--- src/rtl/state_prep_if.sv ---
// Request/state handshake bundle for state_prep: basis request in, prepared amplitude vector out.
// master = requester/consumer side, slave = state_prep side.
interface state_prep_if;
    logic        req_valid;
    logic        req_ready;
    logic [1:0]  req_index;
    logic        req_superpos;
    logic [31:0] state_real_flat;
    logic        state_valid;
    logic        state_ready;
    logic        busy;

    modport master (
        output req_valid, req_index, req_superpos, state_ready,
        input  req_ready, state_real_flat, state_valid, busy
    );

    modport slave (
        input  req_valid, req_index, req_superpos, state_ready,
        output req_ready, state_real_flat, state_valid, busy
    );
endinterface

--- src/rtl/state_prep.sv ---
// Basis-state preparation: builds a 4x8-bit amplitude vector one lane per cycle, state valid 4 cycles after accept.
// Holds the state until state_ready; one IDLE cycle between requests. Optional STATE_PREP_SUPERPOS_EN adds equal superposition.
module state_prep #(
    parameter logic [7:0] AMP_ONE  = 8'd127,
    parameter logic [7:0] AMP_ZERO = 8'd0
) (
    input  logic         clk,
    input  logic         rst_n,
    state_prep_if.slave  bus
);
    // Amplitudes are sign-magnitude style with bit 7 as sign; prepared values are never negative.
    localparam logic [7:0] ONE_C  = AMP_ONE[7] ? 8'h7F : AMP_ONE;
    localparam logic [7:0] ZERO_C = {1'b0, AMP_ZERO[6:0]};
`ifdef STATE_PREP_SUPERPOS_EN
    localparam logic [7:0] HALF_C = ONE_C >> 1;
`endif

    typedef enum logic [1:0] {IDLE, LOAD, HOLD} state_t;

    state_t      state_q, state_d;
    logic [1:0]  lane_q;
    logic [1:0]  idx_q;
    logic [31:0] shadow_q;
    logic [31:0] flat_q;
    logic        valid_q;
    logic [7:0]  lane_val;
    logic        accept;
    logic        last_lane;
    logic        done;
`ifdef STATE_PREP_SUPERPOS_EN
    logic        sup_q;
`endif

    always_comb begin
        lane_val = (lane_q == idx_q) ? ONE_C : ZERO_C;
`ifdef STATE_PREP_SUPERPOS_EN
        if (sup_q) lane_val = HALF_C;
`endif
    end

    always_ff @(posedge clk or negedge rst_n) begin
        if (!rst_n) state_q <= IDLE;
        else        state_q <= state_d;
    end

    always_comb begin
        state_d   = state_q;
        accept    = 1'b0;
        last_lane = 1'b0;
        done      = 1'b0;
        case (state_q)
            IDLE: if (bus.req_valid) begin
                accept  = 1'b1;
                state_d = LOAD;
            end
            LOAD: if (lane_q == 2'd3) begin
                last_lane = 1'b1;
                state_d   = HOLD;
            end
            HOLD: if (bus.state_ready) begin
                done    = 1'b1;
                state_d = IDLE;
            end
            default: state_d = IDLE;
        endcase
    end

    always_ff @(posedge clk or negedge rst_n) begin
        if (!rst_n) begin
            lane_q   <= 2'd0;
            idx_q    <= 2'd0;
            shadow_q <= 32'h0;
            flat_q   <= 32'h0;
            valid_q  <= 1'b0;
`ifdef STATE_PREP_SUPERPOS_EN
            sup_q    <= 1'b0;
`endif
        end else begin
            if (accept) begin
                idx_q  <= bus.req_index;
                lane_q <= 2'd0;
`ifdef STATE_PREP_SUPERPOS_EN
                sup_q  <= bus.req_superpos;
`endif
            end
            if (state_q == LOAD) begin
                shadow_q[{lane_q, 3'b000} +: 8] <= lane_val;
                if (!last_lane) lane_q <= lane_q + 2'd1;
            end
            // Lane 3 lands in the same edge, so merge it directly into the published copy.
            if (last_lane) begin
                flat_q  <= {lane_val, shadow_q[23:0]};
                valid_q <= 1'b1;
            end
            if (done) valid_q <= 1'b0;
        end
    end

    assign bus.req_ready       = (state_q == IDLE);
    assign bus.busy            = (state_q != IDLE);
    assign bus.state_valid     = valid_q;
    assign bus.state_real_flat = flat_q;
endmodule

--- src/flat_wrapper.sv ---
// flat-port wrapper written by rule: the top's interface ports become plain ports
module state_prep_flat 
#(
    parameter logic [7:0] AMP_ONE  = 8'd127,
    parameter logic [7:0] AMP_ZERO = 8'd0
)
  (clk, rst_n, bus_req_valid, bus_req_index, bus_req_superpos, bus_state_ready, bus_req_ready, bus_state_real_flat, bus_state_valid, bus_busy);
  state_prep_if bus_i ();
  input  logic clk;
  input  logic rst_n;
  input wire logic [$bits(bus_i.req_valid)-1:0] bus_req_valid;
  input wire logic [$bits(bus_i.req_index)-1:0] bus_req_index;
  input wire logic [$bits(bus_i.req_superpos)-1:0] bus_req_superpos;
  input wire logic [$bits(bus_i.state_ready)-1:0] bus_state_ready;
  output wire logic [$bits(bus_i.req_ready)-1:0] bus_req_ready;
  output wire logic [$bits(bus_i.state_real_flat)-1:0] bus_state_real_flat;
  output wire logic [$bits(bus_i.state_valid)-1:0] bus_state_valid;
  output wire logic [$bits(bus_i.busy)-1:0] bus_busy;
  assign bus_i.req_valid = bus_req_valid;
  assign bus_i.req_index = bus_req_index;
  assign bus_i.req_superpos = bus_req_superpos;
  assign bus_i.state_ready = bus_state_ready;
  assign bus_req_ready = bus_i.req_ready;
  assign bus_state_real_flat = bus_i.state_real_flat;
  assign bus_state_valid = bus_i.state_valid;
  assign bus_busy = bus_i.busy;
  state_prep #(.AMP_ONE(AMP_ONE), .AMP_ZERO(AMP_ZERO)) u_core (.clk(clk), .rst_n(rst_n), .bus(bus_i));
endmodule
--- config.mk ---
export PLATFORM = ihp-sg13g2
export DESIGN_NAME = state_prep_flat
export DESIGN_NICKNAME = d
export VERILOG_FILES = /design/src/rtl/state_prep_if.sv /design/src/rtl/state_prep.sv /design/src/flat_wrapper.sv
export SDC_FILE = /design/constraint.sdc
export NUM_CORES = 1
export LEC_CHECK = 0
export ABC_CLOCK_PERIOD_IN_PS = 1200
export BUFFER_PORTS_ARGS = -buffer_cell sg13g2_buf_4
export CORE_AREA = 18 18 81 84
export DETAILED_ROUTE_END_ITERATION = 10
export DIE_AREA = 0 0 99 102
export PLACE_DENSITY_LB_ADDON = 0.3
export SLEW_MARGIN = 20
export SYNTH_ARGS = -nofsm -noshare
export SYNTH_HDL_FRONTEND = slang
export SYNTH_SLANG_ARGS = --single-unit
--- constraint.sdc ---
create_clock -name clk -period 1.2 [get_ports clk]
set_input_delay 0.12 -clock clk [delete_from_list [all_inputs] [get_ports clk]]
set_output_delay 0.12 -clock clk [all_outputs]
set_load 0.02 [all_outputs]
--- ihp-sg13g2_excerpts/config.mk ---
# Excerpt of ihp-sg13g2/config.mk
# A value set with ?= is a default, which the design's own settings replace.
export DONT_USE_CELLS += \
sg13g2_lgcp_1 \
sg13g2_sighold \
sg13g2_slgcp_1 \
sg13g2_dfrbp_2
export IO_PLACER_V ?= Metal2
export IO_PLACER_H ?= Metal3
export MIN_ROUTING_LAYER    ?= Metal2
export MAX_ROUTING_LAYER    ?= Metal5
--- ihp-sg13g2_excerpts/tech.lef ---
# Excerpt of ihp-sg13g2/lef/sg13g2_tech.lef
LAYER Metal1
  TYPE ROUTING ;
  DIRECTION HORIZONTAL ;
  PITCH 0.42 ;
  WIDTH 0.16 ;
END Metal1
LAYER Metal2
  TYPE ROUTING ;
  DIRECTION VERTICAL ;
  PITCH 0.48 ;
  WIDTH 0.20 ;
END Metal2
LAYER Metal3
  TYPE ROUTING ;
  DIRECTION HORIZONTAL ;
  PITCH 0.42 ;
  WIDTH 0.20 ;
END Metal3
LAYER Metal4
  TYPE ROUTING ;
  DIRECTION VERTICAL ;
  PITCH 0.48 ;
  WIDTH 0.20 ;
END Metal4
LAYER Metal5
  TYPE ROUTING ;
  DIRECTION HORIZONTAL ;
  PITCH 0.42 ;
  WIDTH 0.20 ;
END Metal5
# Excerpt of ihp-sg13g2/lef/sg13g2_stdcell.lef
SITE CoreSite
  CLASS CORE ;
  SIZE 0.48 BY 3.78 ;
END CoreSite
--- ihp-sg13g2_excerpts/setRC.tcl ---
# Excerpt of ihp-sg13g2/setRC.tcl
# Resistance in kohm and capacitance in pF, per um of wire. Final timing uses extracted values instead.
set_layer_rc -layer Metal2 -resistance 2.53519E-03 -capacitance 1.69121E-04
set_layer_rc -layer Metal3 -resistance 1.54329E-03 -capacitance 1.82832E-04
set_layer_rc -layer Metal4 -resistance 6.31424E-04 -capacitance 1.66454E-04
set_layer_rc -layer Metal5 -resistance 6.84051E-04 -capacitance 8.57431E-05
set_wire_rc -signal -resistance 2.07259E-03 -capacitance 1.73072E-04
set_wire_rc -clock -resistance 2.48603E-03 -capacitance 1.44812E-04
--- ihp-sg13g2_excerpts/cells.lib ---
/* Parts of the Liberty data used for synthesis and timing (excerpt, values as in the source). It
   holds, for a selection of cell families, the type with the most instances after synthesis of the
   first run. Some cells of the worst setup path after layout of the first run are included. Delay
   tables are given for some arcs of that path, cut to the rows and columns near its slews and
   loads. Where several tables fit an arc's edges, the slowest sets its delay; tables that set no
   delay on this path are left out. Further tables are examples, with their first few index points
   only. Everything else is left out. */
/* ihp-sg13g2/lib/sg13g2_stdcell_typ_1p20V_25C.lib */
library (sg13g2_stdcell_typ_1p20V_25C) {
  delay_model : table_lookup;
  capacitive_load_unit (1,pf);
  leakage_power_unit : "1pW";
  time_unit : "1ns";
  voltage_unit : "1V";
  nom_temperature : 25;
  nom_voltage : 1.2;
  operating_conditions (sg13g2_stdcell_typ_1p20V_25C) {
    process : 1;
    temperature : 25;
    voltage : 1.2;
  }
  power_lut_template (POWER_7x7ds1) {
    variable_1 : input_transition_time;
    variable_2 : total_output_net_capacitance;
  }
  lu_table_template (TIMING_DELAY_7x7ds1) {
    variable_1 : input_net_transition;
    variable_2 : total_output_net_capacitance;
  }
  power_lut_template (passive_POWER_7x1ds1) {
    variable_1 : input_transition_time;
  }
  cell (sg13g2_and3_1) {
    area : 12.7008;
    cell_leakage_power : 146.662;
    pin (X) {
      direction : "output";
      function : "(A*B*C)";
      timing () {
        related_pin : "C";
        timing_sense : positive_unate;
        timing_type : combinational;
        cell_rise (TIMING_DELAY_7x7ds1) {
          index_1 ("0.0186, 0.0966");
          index_2 ("0.039, 0.0648");
          values ( \
            "0.22243, 0.294124", \
            "0.252019, 0.323793" \
          );
        }
      }
    }
    pin (A) {
      direction : "input";
      capacitance : 0.00253572;
    }
    pin (B) {
      direction : "input";
      capacitance : 0.00251441;
    }
    pin (C) {
      direction : "input";
      capacitance : 0.00252248;
    }
  }
  cell (sg13g2_buf_1) {
    area : 7.2576;
    cell_leakage_power : 110.317;
    pin (X) {
      direction : "output";
      function : "A";
      internal_power () {
        related_pin : "A";
        rise_power (POWER_7x7ds1) {
          index_1 ("0.0186, 0.0966");
          index_2 ("0.001, 0.0234, 0.039");
          values ( \
            "0.00571442, 0.00612442, 0.00611389", \
            "0.00544305, 0.00577911, 0.00585591" \
          );
        }
      }
    }
    pin (A) {
      direction : "input";
      capacitance : 0.00226339;
    }
  }
  cell (sg13g2_dfrbpq_1) {
    area : 48.9888;
    cell_leakage_power : 510.516;
    pin (Q) {
      direction : "output";
      function : "IQ";
      timing () {
        related_pin : "CLK";
        timing_sense : non_unate;
        timing_type : rising_edge;
        cell_rise (TIMING_DELAY_7x7ds1) {
          index_1 ("0.0186, 0.0966, 0.174");
          index_2 ("0.0234, 0.039, 0.0648");
          values ( \
            "0.221556, 0.264872, 0.336742", \
            "0.259702, 0.303134, 0.374646", \
            "0.28525, 0.328671, 0.400172" \
          );
        }
      }
    }
    pin (CLK) {
      direction : "input";
      capacitance : 0.00276968;
      internal_power () {
        rise_power (passive_POWER_7x1ds1) {
          index_1 ("0.0186, 0.0966");
          values ( \
            "0.0110468, 0.0106605" \
          );
        }
      }
    }
    pin (D) {
      direction : "input";
      capacitance : 0.00141962;
    }
    pin (RESET_B) {
      direction : "input";
      capacitance : 0.00508666;
    }
    ff (IQ,IQN) {
      clear : "RESET_B'";
      clocked_on : "CLK";
      next_state : "D";
    }
  }
  cell (sg13g2_mux2_1) {
    area : 18.144;
    cell_leakage_power : 246.339;
    pin (X) {
      direction : "output";
      function : "(!S*A0)+(S*A1)";
      timing () {
        related_pin : "S";
        timing_sense : negative_unate;
        timing_type : combinational;
        when : "(A0 * !A1)";
        cell_fall (TIMING_DELAY_7x7ds1) {
          index_1 ("0.0966, 0.174");
          index_2 ("0.001, 0.0234");
          values ( \
            "0.171992, 0.237997", \
            "0.193266, 0.259153" \
          );
        }
      }
    }
    pin (A0) {
      direction : "input";
      capacitance : 0.00278055;
    }
    pin (A1) {
      direction : "input";
      capacitance : 0.00288461;
    }
    pin (S) {
      direction : "input";
      capacitance : 0.00505031;
    }
  }
  cell (sg13g2_nor2_1) {
    area : 7.2576;
    cell_leakage_power : 82.9235;
    pin (Y) {
      direction : "output";
      function : "!(A+B)";
    }
    pin (A) {
      direction : "input";
      capacitance : 0.00304068;
    }
    pin (B) {
      direction : "input";
      capacitance : 0.00291906;
    }
  }
  cell (sg13g2_nor2b_2) {
    area : 12.7008;
    pin (Y) {
      direction : "output";
      function : "!(A+!B_N)";
      timing () {
        related_pin : "B_N";
        timing_sense : positive_unate;
        timing_type : combinational;
        cell_rise (TIMING_DELAY_7x7ds1) {
          index_1 ("0.0966, 0.174");
          index_2 ("0.001, 0.0468");
          values ( \
            "0.116584, 0.252127", \
            "0.14183, 0.278166" \
          );
        }
      }
    }
    pin (A) {
      direction : "input";
      capacitance : 0.00567165;
    }
    pin (B_N) {
      direction : "input";
      capacitance : 0.00268047;
    }
  }
}
Word-level counts from Yosys, hierarchy flattened
Cells that the tools add are included.

storage, ports and cells
  bits in registers = 71
  input bits = 7
  output and inout bits = 35
  logic and storage cells = 38

cells by class
  add/sub/neg operators = 2
  eq/ne operators = 7
  shifts and indexed selects = 2
  mux-type cells = 17
  reductions and logical operators = 4

operator list
  kind                                                                     count
  32-bit bitwise mux                                                       1
  8-bit by 7-bit variable shift with 32-bit output, first input constant   1
  8-bit by 7-bit variable part select with 32-bit output                   1
  2-bit two-way mux                                                        6
  1-bit two-way mux                                                        8
  7-bit two-way mux                                                        1
  5-bit negation with 7-bit output                                         1
  2-bit one-hot mux with 3 select lines                                    1
  2-bit equality test, second input constant                               2
  2-bit inequality test, second input constant                             2
  2-bit nonzero test                                                       2
  3-bit AND reduction                                                      1
  2-bit by 1-bit adder with 2-bit output, second input constant            1
  2-bit by 1-bit equality test with 1-bit output, second input constant    1
  2-bit equality test                                                      1
  2-bit logical NOT                                                        1
  2-bit by 1-bit inequality test with 1-bit output, second input constant  1

Logic depth before layout (Yosys ltp)
Gate-level depths: netlist of the first run.

  word-level depth = 5
  depth in mapped cells = 4

Worst setup path after synthesis of the first run
OpenSTA, ideal clock, no wires.

  path type = register -> register
  start = reg u_core.state_q[1]
  end = reg u_core.idx_q[1]
  library setup time = 0.118 ns
  data arrival time = 0.727 ns
  data required time = 1.082 ns
  setup slack = 0.354 ns
  stages on the path, launching flop included = 5
  buffers on the path = 0
  clock period less this slack = 0.846 ns
  cells stage by stage = dfrbpq_1 > or2_2 > inv_1 > nand2_1 > mux2_1

on the way
  word-level cells in the longest chain between the ends = 2

ends and longest elaborated chain
  item                     RTL line            text
  from (decl)              state_prep.sv:20    state_t state_q, state_d;
  from (signal assigned)   state_prep.sv:43    else state_q <= state_d;
  2-bit logical NOT        -
  named net bus_req_ready  flat_wrapper.sv:15  output wire logic [$bits(bus_i.req_ready)-1:0] bus_req_ready;
  1-bit two-way mux        state_prep.sv:51    case (state_q)
  to (signal assigned)     state_prep.sv:80    idx_q <= bus.req_index;
  to (decl)                state_prep.sv:22    logic [1:0] idx_q;

The timed path passes the listed nets, and every way through them passes these cells.
A chain may end at the register's enable or synchronous reset.

Worst setup path after layout of the first run
  start = reg u_core.state_q[0]
  end = reg u_core.flat_q[14], in the netlist u_core.bus.state_real_flat[14]

on the way
  word-level cells in the longest chain between the ends = 2

ends and longest elaborated chain
  item                                            RTL line          text
  2-bit by 1-bit equality test with 1-bit output  state_prep.sv:51
  1-bit two-way mux                               state_prep.sv:51
  to (signal assigned)                            state_prep.sv:92  flat_q <= {lane_val, shadow_q[23:0]};
  to (decl)                                       state_prep.sv:24  logic [31:0] flat_q;

Every way passes these cells.

Cells and area after synthesis of the first run, for the excerpt's cell types
cells by type
  cell                           count  area (sq um)
  buf_1                          28     203.2
  dfrbpq_1                       14     685.8
  mux2_1                         9      163.3
  nor2_1                         4      29.0
  and3_1                         3      38.1
  nor2b_2                        1      12.7
  types not in the excerpt (14)  23     221.3
  all cells                      82     1,353.5

Worst setup path after layout of the first run, arc by arc
Extracted parasitics: loads include the wires, and delays are computed at the effective capacitance, not at the whole load.

start of the path
  path type = register -> register
  launch clock arrival = 0.1733 ns

arc by arc
  cell      timing arc  edges       input wire delay (ns)  slew at the input (ns)  load (pF)  cell delay (ns)
  dfrbpq_1  CLK->Q      rise->rise  0.0000                 0.0786                  0.0319     0.2742
  nor2b_2   B_N->Y      rise->rise  0.0003                 0.1347                  0.0104     0.1570
  and3_1    C->X        rise->rise  0.0001                 0.0714                  0.0394     0.2434
  mux2_1    S->X        rise->fall  0.0005                 0.1690                  0.0032     0.1983

end of the path
  data arrival time = 1.0472 ns
  data required time = 1.2593 ns
  setup slack = 0.2121 ns

==> results_dict.tcl, run 1 <==
set metrics [dict create \
    diodes 0 \
    syn_area_per_cell_um2 16.5 \
    combPwrFrac_pct 48.4 \
    drc_errors 0 \
    max-cap-violations 0 \
    post-route-util_pct 42.5 \
    grt_util_metal2_pct 7.80 \
    viasPerCell 4.92 \
    core_mm2 0.00401 \
    p_sw_share_pct 32.5 \
    setup_tns_ns 0 \
    p_int_mw 1.60 \
    layout_common_cells "buf_4, dfrbpq_1, mux2_1" \
    grt_pass1_wl_mm 3.68 \
    dr.pass1.iters 4 \
    cts_resized 0 \
    taps 0 \
    routedWlPerCell_um 24.9 \
    postCtsHoldBufs 0 \
    cts_sinks 14 \
    rsz0062_at_grt "false" \
    dieArea_mm2 0.0101 \
    vdd_drop_max_v 0.00552 \
    drive_above_1_share_pct 43.8 \
    synth_ff_type "dfrbpq_1" \
    status "completed" \
    p_total_mw 2.37 \
    initial_core_util_pct 33.8 \
    routed_wl_mm 2.39 \
    worst_ep_arrival_time_ns 1.05 \
    vias 472 \
    slew_headroom_pct 91.5 \
    regToRegSetupSlack_ns 0.21 \
    numCtsBuffers 3 \
    min_from "bus_req_index[1]" \
    min_to "u_core.idx_q[1]" \
    tightest_slew_ns 0.212 \
    fp.dieW_um 99 \
    row_count 17 \
    cts_tree "done" \
    required_ns 1.26 \
    first_iter_violations 31 \
    ys_seq_area_share_pct 50.7 \
    hold_depth 2 \
    gr-usage-metal3_pct 5.91 \
    period_needed_ns 0.988 \
    dp.cells 93 \
    grt_antenna_before_repair 0 \
    synth_seq_cells 14 \
    grt_overflow 0 \
    syn_area_mm2 0.00135 \
    fmax_mhz 1010 \
    rr_worst_depth 3 \
    postSynthCellCount 82 \
    clockPowerShare_pct 5.8 \
    cp-end-kind "flop" \
    startpoint_type "flop" \
    layout_commonest_cell "buf_4" \
    gp_congestion 0.491 \
    root_buffer "buf_2" \
    grt_pass1_vias 485 \
    clk_latency_ns 0.17 \
    setup_viol_count_final 0 \
    static-leakage-power_nw 158 \
    clk_pin_slew_ns 0.08 \
    hold_path.class "input port to flop" \
    metal4_usage_pct 0 \
    crit_fanout 8 \
    fanout_violations 0 \
    slew_violations 0 \
    ios 42 \
    final_cells 96 \
    switchingPower_mw 0.770 \
    top_usage_layer "Metal2" \
    finalHoldViolCount 0 \
    synthToLayoutAreaGrowth_pct 26.0 \
    place_hpwl_mm 2.00 \
    io_buffers 36 \
    reg2reg_from "u_core.state_q[0]" \
    yosys.cell_types.count 20 \
    min_period_over_period_pct 82.3 \
    skew_ns 0.00767 \
    post-cts-setup-buffers 0 \
    pwr-share-seq_pct 45.8 \
    final_nets 105 \
    crit_type "flop to flop" \
    hold_slack_ns 0.129 \
    grt_max_degree 9 \
    timing.rr.end "u_core.bus.state_real_flat[14]" \
    die_y_um 102 \
    p_per_area_mw_per_mm2 1390 \
    ant_nets 0 \
    grt_usage_pct 3.39 \
    cts.path.max_buffers 2 \
    htreeDepth 1 \
    ys_warn_count 1 \
]
==> final cells by class <==
class,count,area [um2]
Fill cell,237,2300
Sequential cell,14,686
Timing Repair Buffer,37,530
Multi-Input combinational cell,35,417
Tie cell,4,29.0
Clock buffer,3,27.2
Inverter,3,16.3
==> Yosys cell counts, drive strengths merged, types with 2 or more instances <==
library cell / instances / share of area, %
buf: 29 / 17
dfrbpq: 14 / 51
mux2: 9 / 12
nor2: 4 / 2.1
and3: 3 / 2.8
inv: 3 / 1.2
nand2b: 3 / 2.0
nor2b: 3 / 2.3
nor3: 3 / 2.0
a21oi: 2 / 1.3
or2: 2 / 1.6
==> state kept, by name, indices dropped and copies added (netlist names) <==
register,cells
u_core.idx_q,2
u_core.state_q,2
u_core.shadow_q,3
u_core.lane_q,2
u_core.bus.state_real_flat,4
u_core.bus.state_valid,1
==> worst max path at each step <==
stage                                           endpoint  depth (start not counted)               from
after floorplan                          u_core.idx_q[1]                          4  u_core.state_q[1]
after global placement    u_core.bus.state_real_flat[14]                          3  u_core.state_q[0]
after detailed placement  u_core.bus.state_real_flat[14]                          3  u_core.state_q[0]
after CTS                 u_core.bus.state_real_flat[14]                          3  u_core.state_q[0]
after global routing      u_core.bus.state_real_flat[14]                          3  u_core.state_q[0]
final                     u_core.bus.state_real_flat[14]                          3  u_core.state_q[0]
==> stage by stage <==
step	area [um2]	setup slack (ns)
finish	1710	0.212
global route	1710	0.169
CTS	1710	0.219
detailed placement	1680	0.238
global placement	1680	0.265
floorplan	1380	0.354
==> per-layer routing <==
layer	routed length, um	up-vias	part of all wire (%)
Metal5	0	-	0
Metal4	10	0	0.42
Metal3	1110	5	47
Metal2	1270	193	53
Metal1	-	274	-
==> power by group through the flow <==
stage	combinational, mW	clock [mW]	sequential, mW
finish	1.15	0.138	1.08
global route	1.22	0.160	1.12
CTS	1.17	0.140	1.09
detailed placement	1.16	0	1.10
global placement	1.15	0	1.09
floorplan	0.712	0	1.07
==> critical path, cell delays in order (launching register included) <==
cell	delay (ns)
dfrbpq_1	0.27
nor2b_2	0.16
and3_1	0.24
mux2_1	0.20
==> kinds of logic after synthesis <==
family                 synth area share, %
buffers and inverters                 18.0
AND/OR/NAND/NOR                       15.0
multiplexers                          12.1
AO/OA/AOI/OAI                         3.75
flip-flops                            50.7
other                                0.536
Note: power is estimated with default switching activity, not from simulation.
==> inputs of run 2 (changes only) <==
- ABC_CLOCK_PERIOD_IN_PS: 1200 -> 900
- clock period: 1.2 -> 0.9 ns (I/O delays scaled with it)
==> results_dict.tcl, run 2 (same netlist as run 1, synthesis figures left out) <==
set metrics [dict create \
    status "completed" \
    setup_viol_count_final 0 \
    post-route-util_pct 43.2 \
    viasPerCell 5.16 \
    root_buffer "buf_2" \
    postCtsHoldBufs 0 \
    grt_usage_pct 3.65 \
    fillers 244 \
    first_iter_violations 66 \
    core_mm2 0.00401 \
    fmax_mhz 1150 \
    dr.pass1.iters 4 \
    io_buffers 36 \
    htreeDepth 1 \
    cts_sinks 14 \
    grt_antenna_before_repair 0 \
    routedWlPerCell_um 25.7 \
    grt_max_degree 9 \
    rr_worst_depth 3 \
    dieArea_mm2 0.0101 \
    initial_core_util_pct 33.8 \
    min_period_over_period_pct 96.4 \
    layout_commonest_cell "buf_4" \
    cp-end-kind "flop" \
    layout_common_cells "buf_4, dfrbpq_1, mux2_1" \
    p_total_mw 3.22 \
    cp-endpoint "u_core.bus.state_real_flat[14]" \
    fanout_violations 0 \
    rsz0062_at_grt "true" \
    post-cts-setup-buffers 0 \
    period_needed_ns 0.868 \
    clk_pin_slew_ns 0.08 \
    grt_overflow 0 \
    hold_path.class "input port to flop" \
    vias 511 \
    gp_congestion 0.493 \
    regToRegSetupSlack_ns 0.03 \
    finalHoldViolCount 0 \
    vdd_drop_max_v 0.00975 \
    drc_errors 0 \
    numCtsBuffers 3 \
    ant_nets 0 \
    cts_tree "done" \
    row_count 17 \
    crit_type "flop to flop" \
    drive_above_1_share_pct 45.5 \
    skew_ns 0.00843 \
    startpoint "u_core.state_q[0]" \
    grt_pass1_wl_mm 3.92 \
    largest_reg_flops 4 \
    worst_ep_arrival_time_ns 0.93 \
    slew_violations 0 \
    slew_headroom_pct 93.8 \
    die_y_um 102 \
    setup_tns_ns 0 \
    tightest_slew_ns 0.156 \
    required_ns 0.96 \
    crit_fanout 6 \
    taps 0 \
    hold_depth 2 \
    diodes 0 \
    startpoint_type "flop" \
    clk_latency_ns 0.17 \
    cts.path.max_buffers 2 \
    static-leakage-power_nw 156 \
    grt_pass1_vias 542 \
    fp.dieW_um 99 \
    max-cap-violations 0 \
    synthToLayoutAreaGrowth_pct 27.9 \
    timing.rr.end "u_core.bus.state_real_flat[14]" \
    reg2reg_from "u_core.state_q[0]" \
    ios 42 \
    p_per_area_mw_per_mm2 1860 \
    routed_wl_mm 2.55 \
    place_hpwl_mm 2.13 \
    final_nets 108 \
]
-- run 2: cell types whose count changed in the layout (fill, tap and decap cells not counted), sizes merged --
cell / before / now
buf: 40 / 43
-- run 2: what timing repair did --
action | in CTS | in global routing
cloned | 0 | 0
resized for setup | 2 | 0
setup endpoints to repair | 5 | 1
-- run 2: final cells by class --
class	instances	area [um2]	area share (%)
multi-input combinational	35	417	24.1
inverter	3	16.3	0.943
clock buffer	3	27.2	1.57
timing repair buffer	40	555	32.1
sequential	14	686	39.6
tie	4	29.0	1.68
-- run 2: worst min path at each step --
stage | end | slack [ns] | startpoint
floorplan | u_core.bus.state_real_flat[14] | 0.19 | rst_n
global placement | u_core.idx_q[1] | 0.29 | bus_req_index[1]
detailed placement | u_core.idx_q[1] | 0.29 | bus_req_index[1]
CTS | u_core.idx_q[1] | 0.1 | bus_req_index[1]
global route | u_core.idx_q[0] | 0.08 | bus_req_index[0]
finish | u_core.idx_q[1] | 0.11 | bus_req_index[1]
-- run 2: stage by stage --
step	cells	cell area, um2	worst slack (ns)	hold WS [ns]
after floorplan	85	1380	0.0545	0.187
after global placement	96	1700	0.0689	0.285
after detailed placement	96	1700	0.0196	0.286
after CTS	99	1730	0.0267	0.0980
after global routing	99	1730	-0.00835	0.0830
final	99	1730	0.0320	0.106
-- run 2: critical path, stage by stage, from the launching register on --
cell and delay, ns:
dfrbpq_1 0.21, nor2b_2 0.13, and3_2 0.23, mux2_1 0.18
-- run 2: where the power goes --
group,switching [mW],internal (mW)
logic,0.730,0.887
registers,0.206,1.22
clock network,0.119,0.0672
total,1.05,2.17
-- run 2: layer usage --
metal | up-vias | global-route usage, % | routed length, um
Metal1 | 279 | - | -
Metal2 | 220 | 8.84 | 1300
Metal3 | 12 | 6.02 | 1200
Metal4 | 0 | 0 | 48
Metal5 | - | 0 | 0
==> inputs of run 3 (changes only) <==
- SETUP_SLACK_MARGIN: default -> 0.15
==> results_dict.tcl, run 3 (same netlist as run 1, synthesis figures left out) <==
set metrics [dict create \
    vias 510 \
    crit_type "flop to flop" \
    hold_depth 2 \
    regArea_um2 697 \
    dr_wl_metal4_um 5 \
    min_period_over_period_pct 91.0 \
    grt_overflow 0 \
    numCtsBuffers 3 \
    period_needed_ns 0.819 \
    root_buffer "buf_2" \
    multi_input_area_um2 432 \
    routed_wl_mm 2.56 \
    switchingPower_mw 1.10 \
    htreeDepth 1 \
    rr_worst_depth 3 \
    tightest_slew_ns 0.126 \
    cp-end-kind "flop" \
    skew_ns 0.00708 \
    vdd_drop_max_v 0.00612 \
    grt_antenna_before_repair 0 \
    status "completed" \
    p_per_area_mw_per_mm2 1860 \
    first_iter_violations 42 \
    initial_core_util_pct 33.8 \
    grt_usage_pct 3.78 \
    regToRegSetupSlack_ns 0.08 \
    fmax_mhz 1220 \
    dieArea_mm2 0.0101 \
    layout_common_cells "buf_4, mux2_1, dfrbpq_1" \
    gp_congestion 0.503 \
    largest_reg_flops 4 \
    post-route-util_pct 45.4 \
    crit_fanout 6 \
    dr.pass1.iters 4 \
    p_sw_share_pct 32.4 \
    p_int_mw 2.29 \
    crit_chain "nor2b_2, and3_2, mux2_1" \
    worst_ep_arrival_time_ns 0.89 \
    cts.path.max_buffers 2 \
    clk_latency_ns 0.18 \
    row_count 17 \
    hold_slack_ns 0.0864 \
    grt_max_degree 9 \
    max-cap-violations 0 \
    synthToLayoutAreaGrowth_pct 34.6 \
    path_delay_family "simple AND/OR/NAND/NOR gates" \
    taps 0 \
    rsz0062_at_grt "true" \
    place_hpwl_mm 2.01 \
    setup_tns_ns 0 \
    layout_commonest_cell "buf_4" \
    io_buffers 36 \
    combPwrFrac_pct 51.0 \
    timing.rr.end "u_core.bus.state_real_flat[14]" \
    slew_violations 0 \
    wl_metal3_mm 1.30 \
    final_nets 112 \
    cts_tree "done" \
    startpoint_type "flop" \
    clockPowerShare_pct 6.3 \
    core_mm2 0.00401 \
    p_total_mw 3.39 \
    die_y_um 102 \
    finalHoldViolCount 0 \
    viasPerCell 4.90 \
    drc_errors 0 \
    reg2reg_from "u_core.state_q[0]" \
    diodes 0 \
    fp.dieW_um 99 \
    required_ns 0.97 \
    routedWlPerCell_um 24.6 \
    fanout_violations 0 \
    clk_pin_slew_ns 0.09 \
    crit_slowest_cell "dfrbpq_2" \
    worst-path-buf-inv 0 \
    min_from "bus_req_index[1]" \
    setup_viol_count_final 0 \
    ios 42 \
    drt-metal2-wl_mm 1.25 \
    grt_pass1_wl_mm 4.04 \
    fillers 239 \
    hold_path.class "input port to flop" \
    cpPeakStageDelay_ns 0.22 \
    cts_sinks 14 \
    static-leakage-power_nw 153 \
    postCtsHoldBufs 0 \
    grt_pass1_vias 583 \
    min_to "u_core.idx_q[1]" \
    slew_headroom_pct 95.0 \
    pwr-share-seq_pct 42.7 \
    drive_above_1_share_pct 52.9 \
    ant_nets 0 \
]
-- run 3: cell count changes in the layout (fill, tap and decap cells not counted), sizes merged --
cell and change:
buf +5
-- run 3: layout make-up --
cell class              count  share of cell area (%)
tie cells                   4                    1.59
flip-flops and latches     14                    38.2
inverters                   3                    1.20
repair buffers             44                    33.4
clock buffers               4                    1.89
multi-input cells          35                    23.7
-- run 3: worst register-to-register path, stage delays in order, from the launching register on --
cell and delay, ns:
dfrbpq_2 0.22, nor2b_2 0.11, and3_2 0.20, mux2_1 0.18
-- run 3: worst max path at each step --
stage	start	end	slack (ns)	cells past startpoint
after detailed placement	u_core.state_q[1]	u_core.bus.state_real_flat[14]	0.04	3
after global routing	u_core.state_q[0]	u_core.bus.state_real_flat[14]	0.04	3
final	u_core.state_q[0]	u_core.bus.state_real_flat[14]	0.08	3
after CTS	u_core.state_q[0]	bus_req_ready	0.08	4
after floorplan	u_core.state_q[0]	u_core.bus.state_real_flat[14]	0.11	4
after global placement	u_core.state_q[1]	u_core.bus.state_real_flat[14]	0.06	3
-- run 3: power by group through the flow --
stage / sequential [mW] / clock, mW / combinational, mW
detailed placement: 1.45 / 0 / 1.62
finish: 1.45 / 0.214 / 1.73
floorplan: 1.44 / 0 / 0.953
global placement: 1.44 / 0 / 1.61
CTS: 1.44 / 0.218 / 1.74
global route: 1.50 / 0.247 / 1.85
-- run 3: layer usage --
metal | GRT usage [%] | part of all wire [%] | vias up
Metal1 | - | - | 289
Metal2 | 8.51 | 49 | 217
Metal3 | 6.73 | 51 | 4
Metal4 | 0 | 0.20 | 0
Metal5 | 0 | 0 | -
-- run 3: repair_timing --
| item | 4_1_cts | 5_1_grt |
|---|---|---|
| endpoints found under the setup margin | 13 | 42 |
| resized for setup | 7 | 6 |
| pin swaps | 2 | 2 |
| setup buffers | 4 | 1 |
-- run 3: stage by stage --
stage	setup WS [ns]	instance area, um2	cells
after detailed placement	0.0446	1700	95
final	0.0807	1820	104
after global placement	0.0551	1700	95
after global routing	0.0435	1820	104
after floorplan	0.106	1380	85
after CTS	0.0826	1800	103
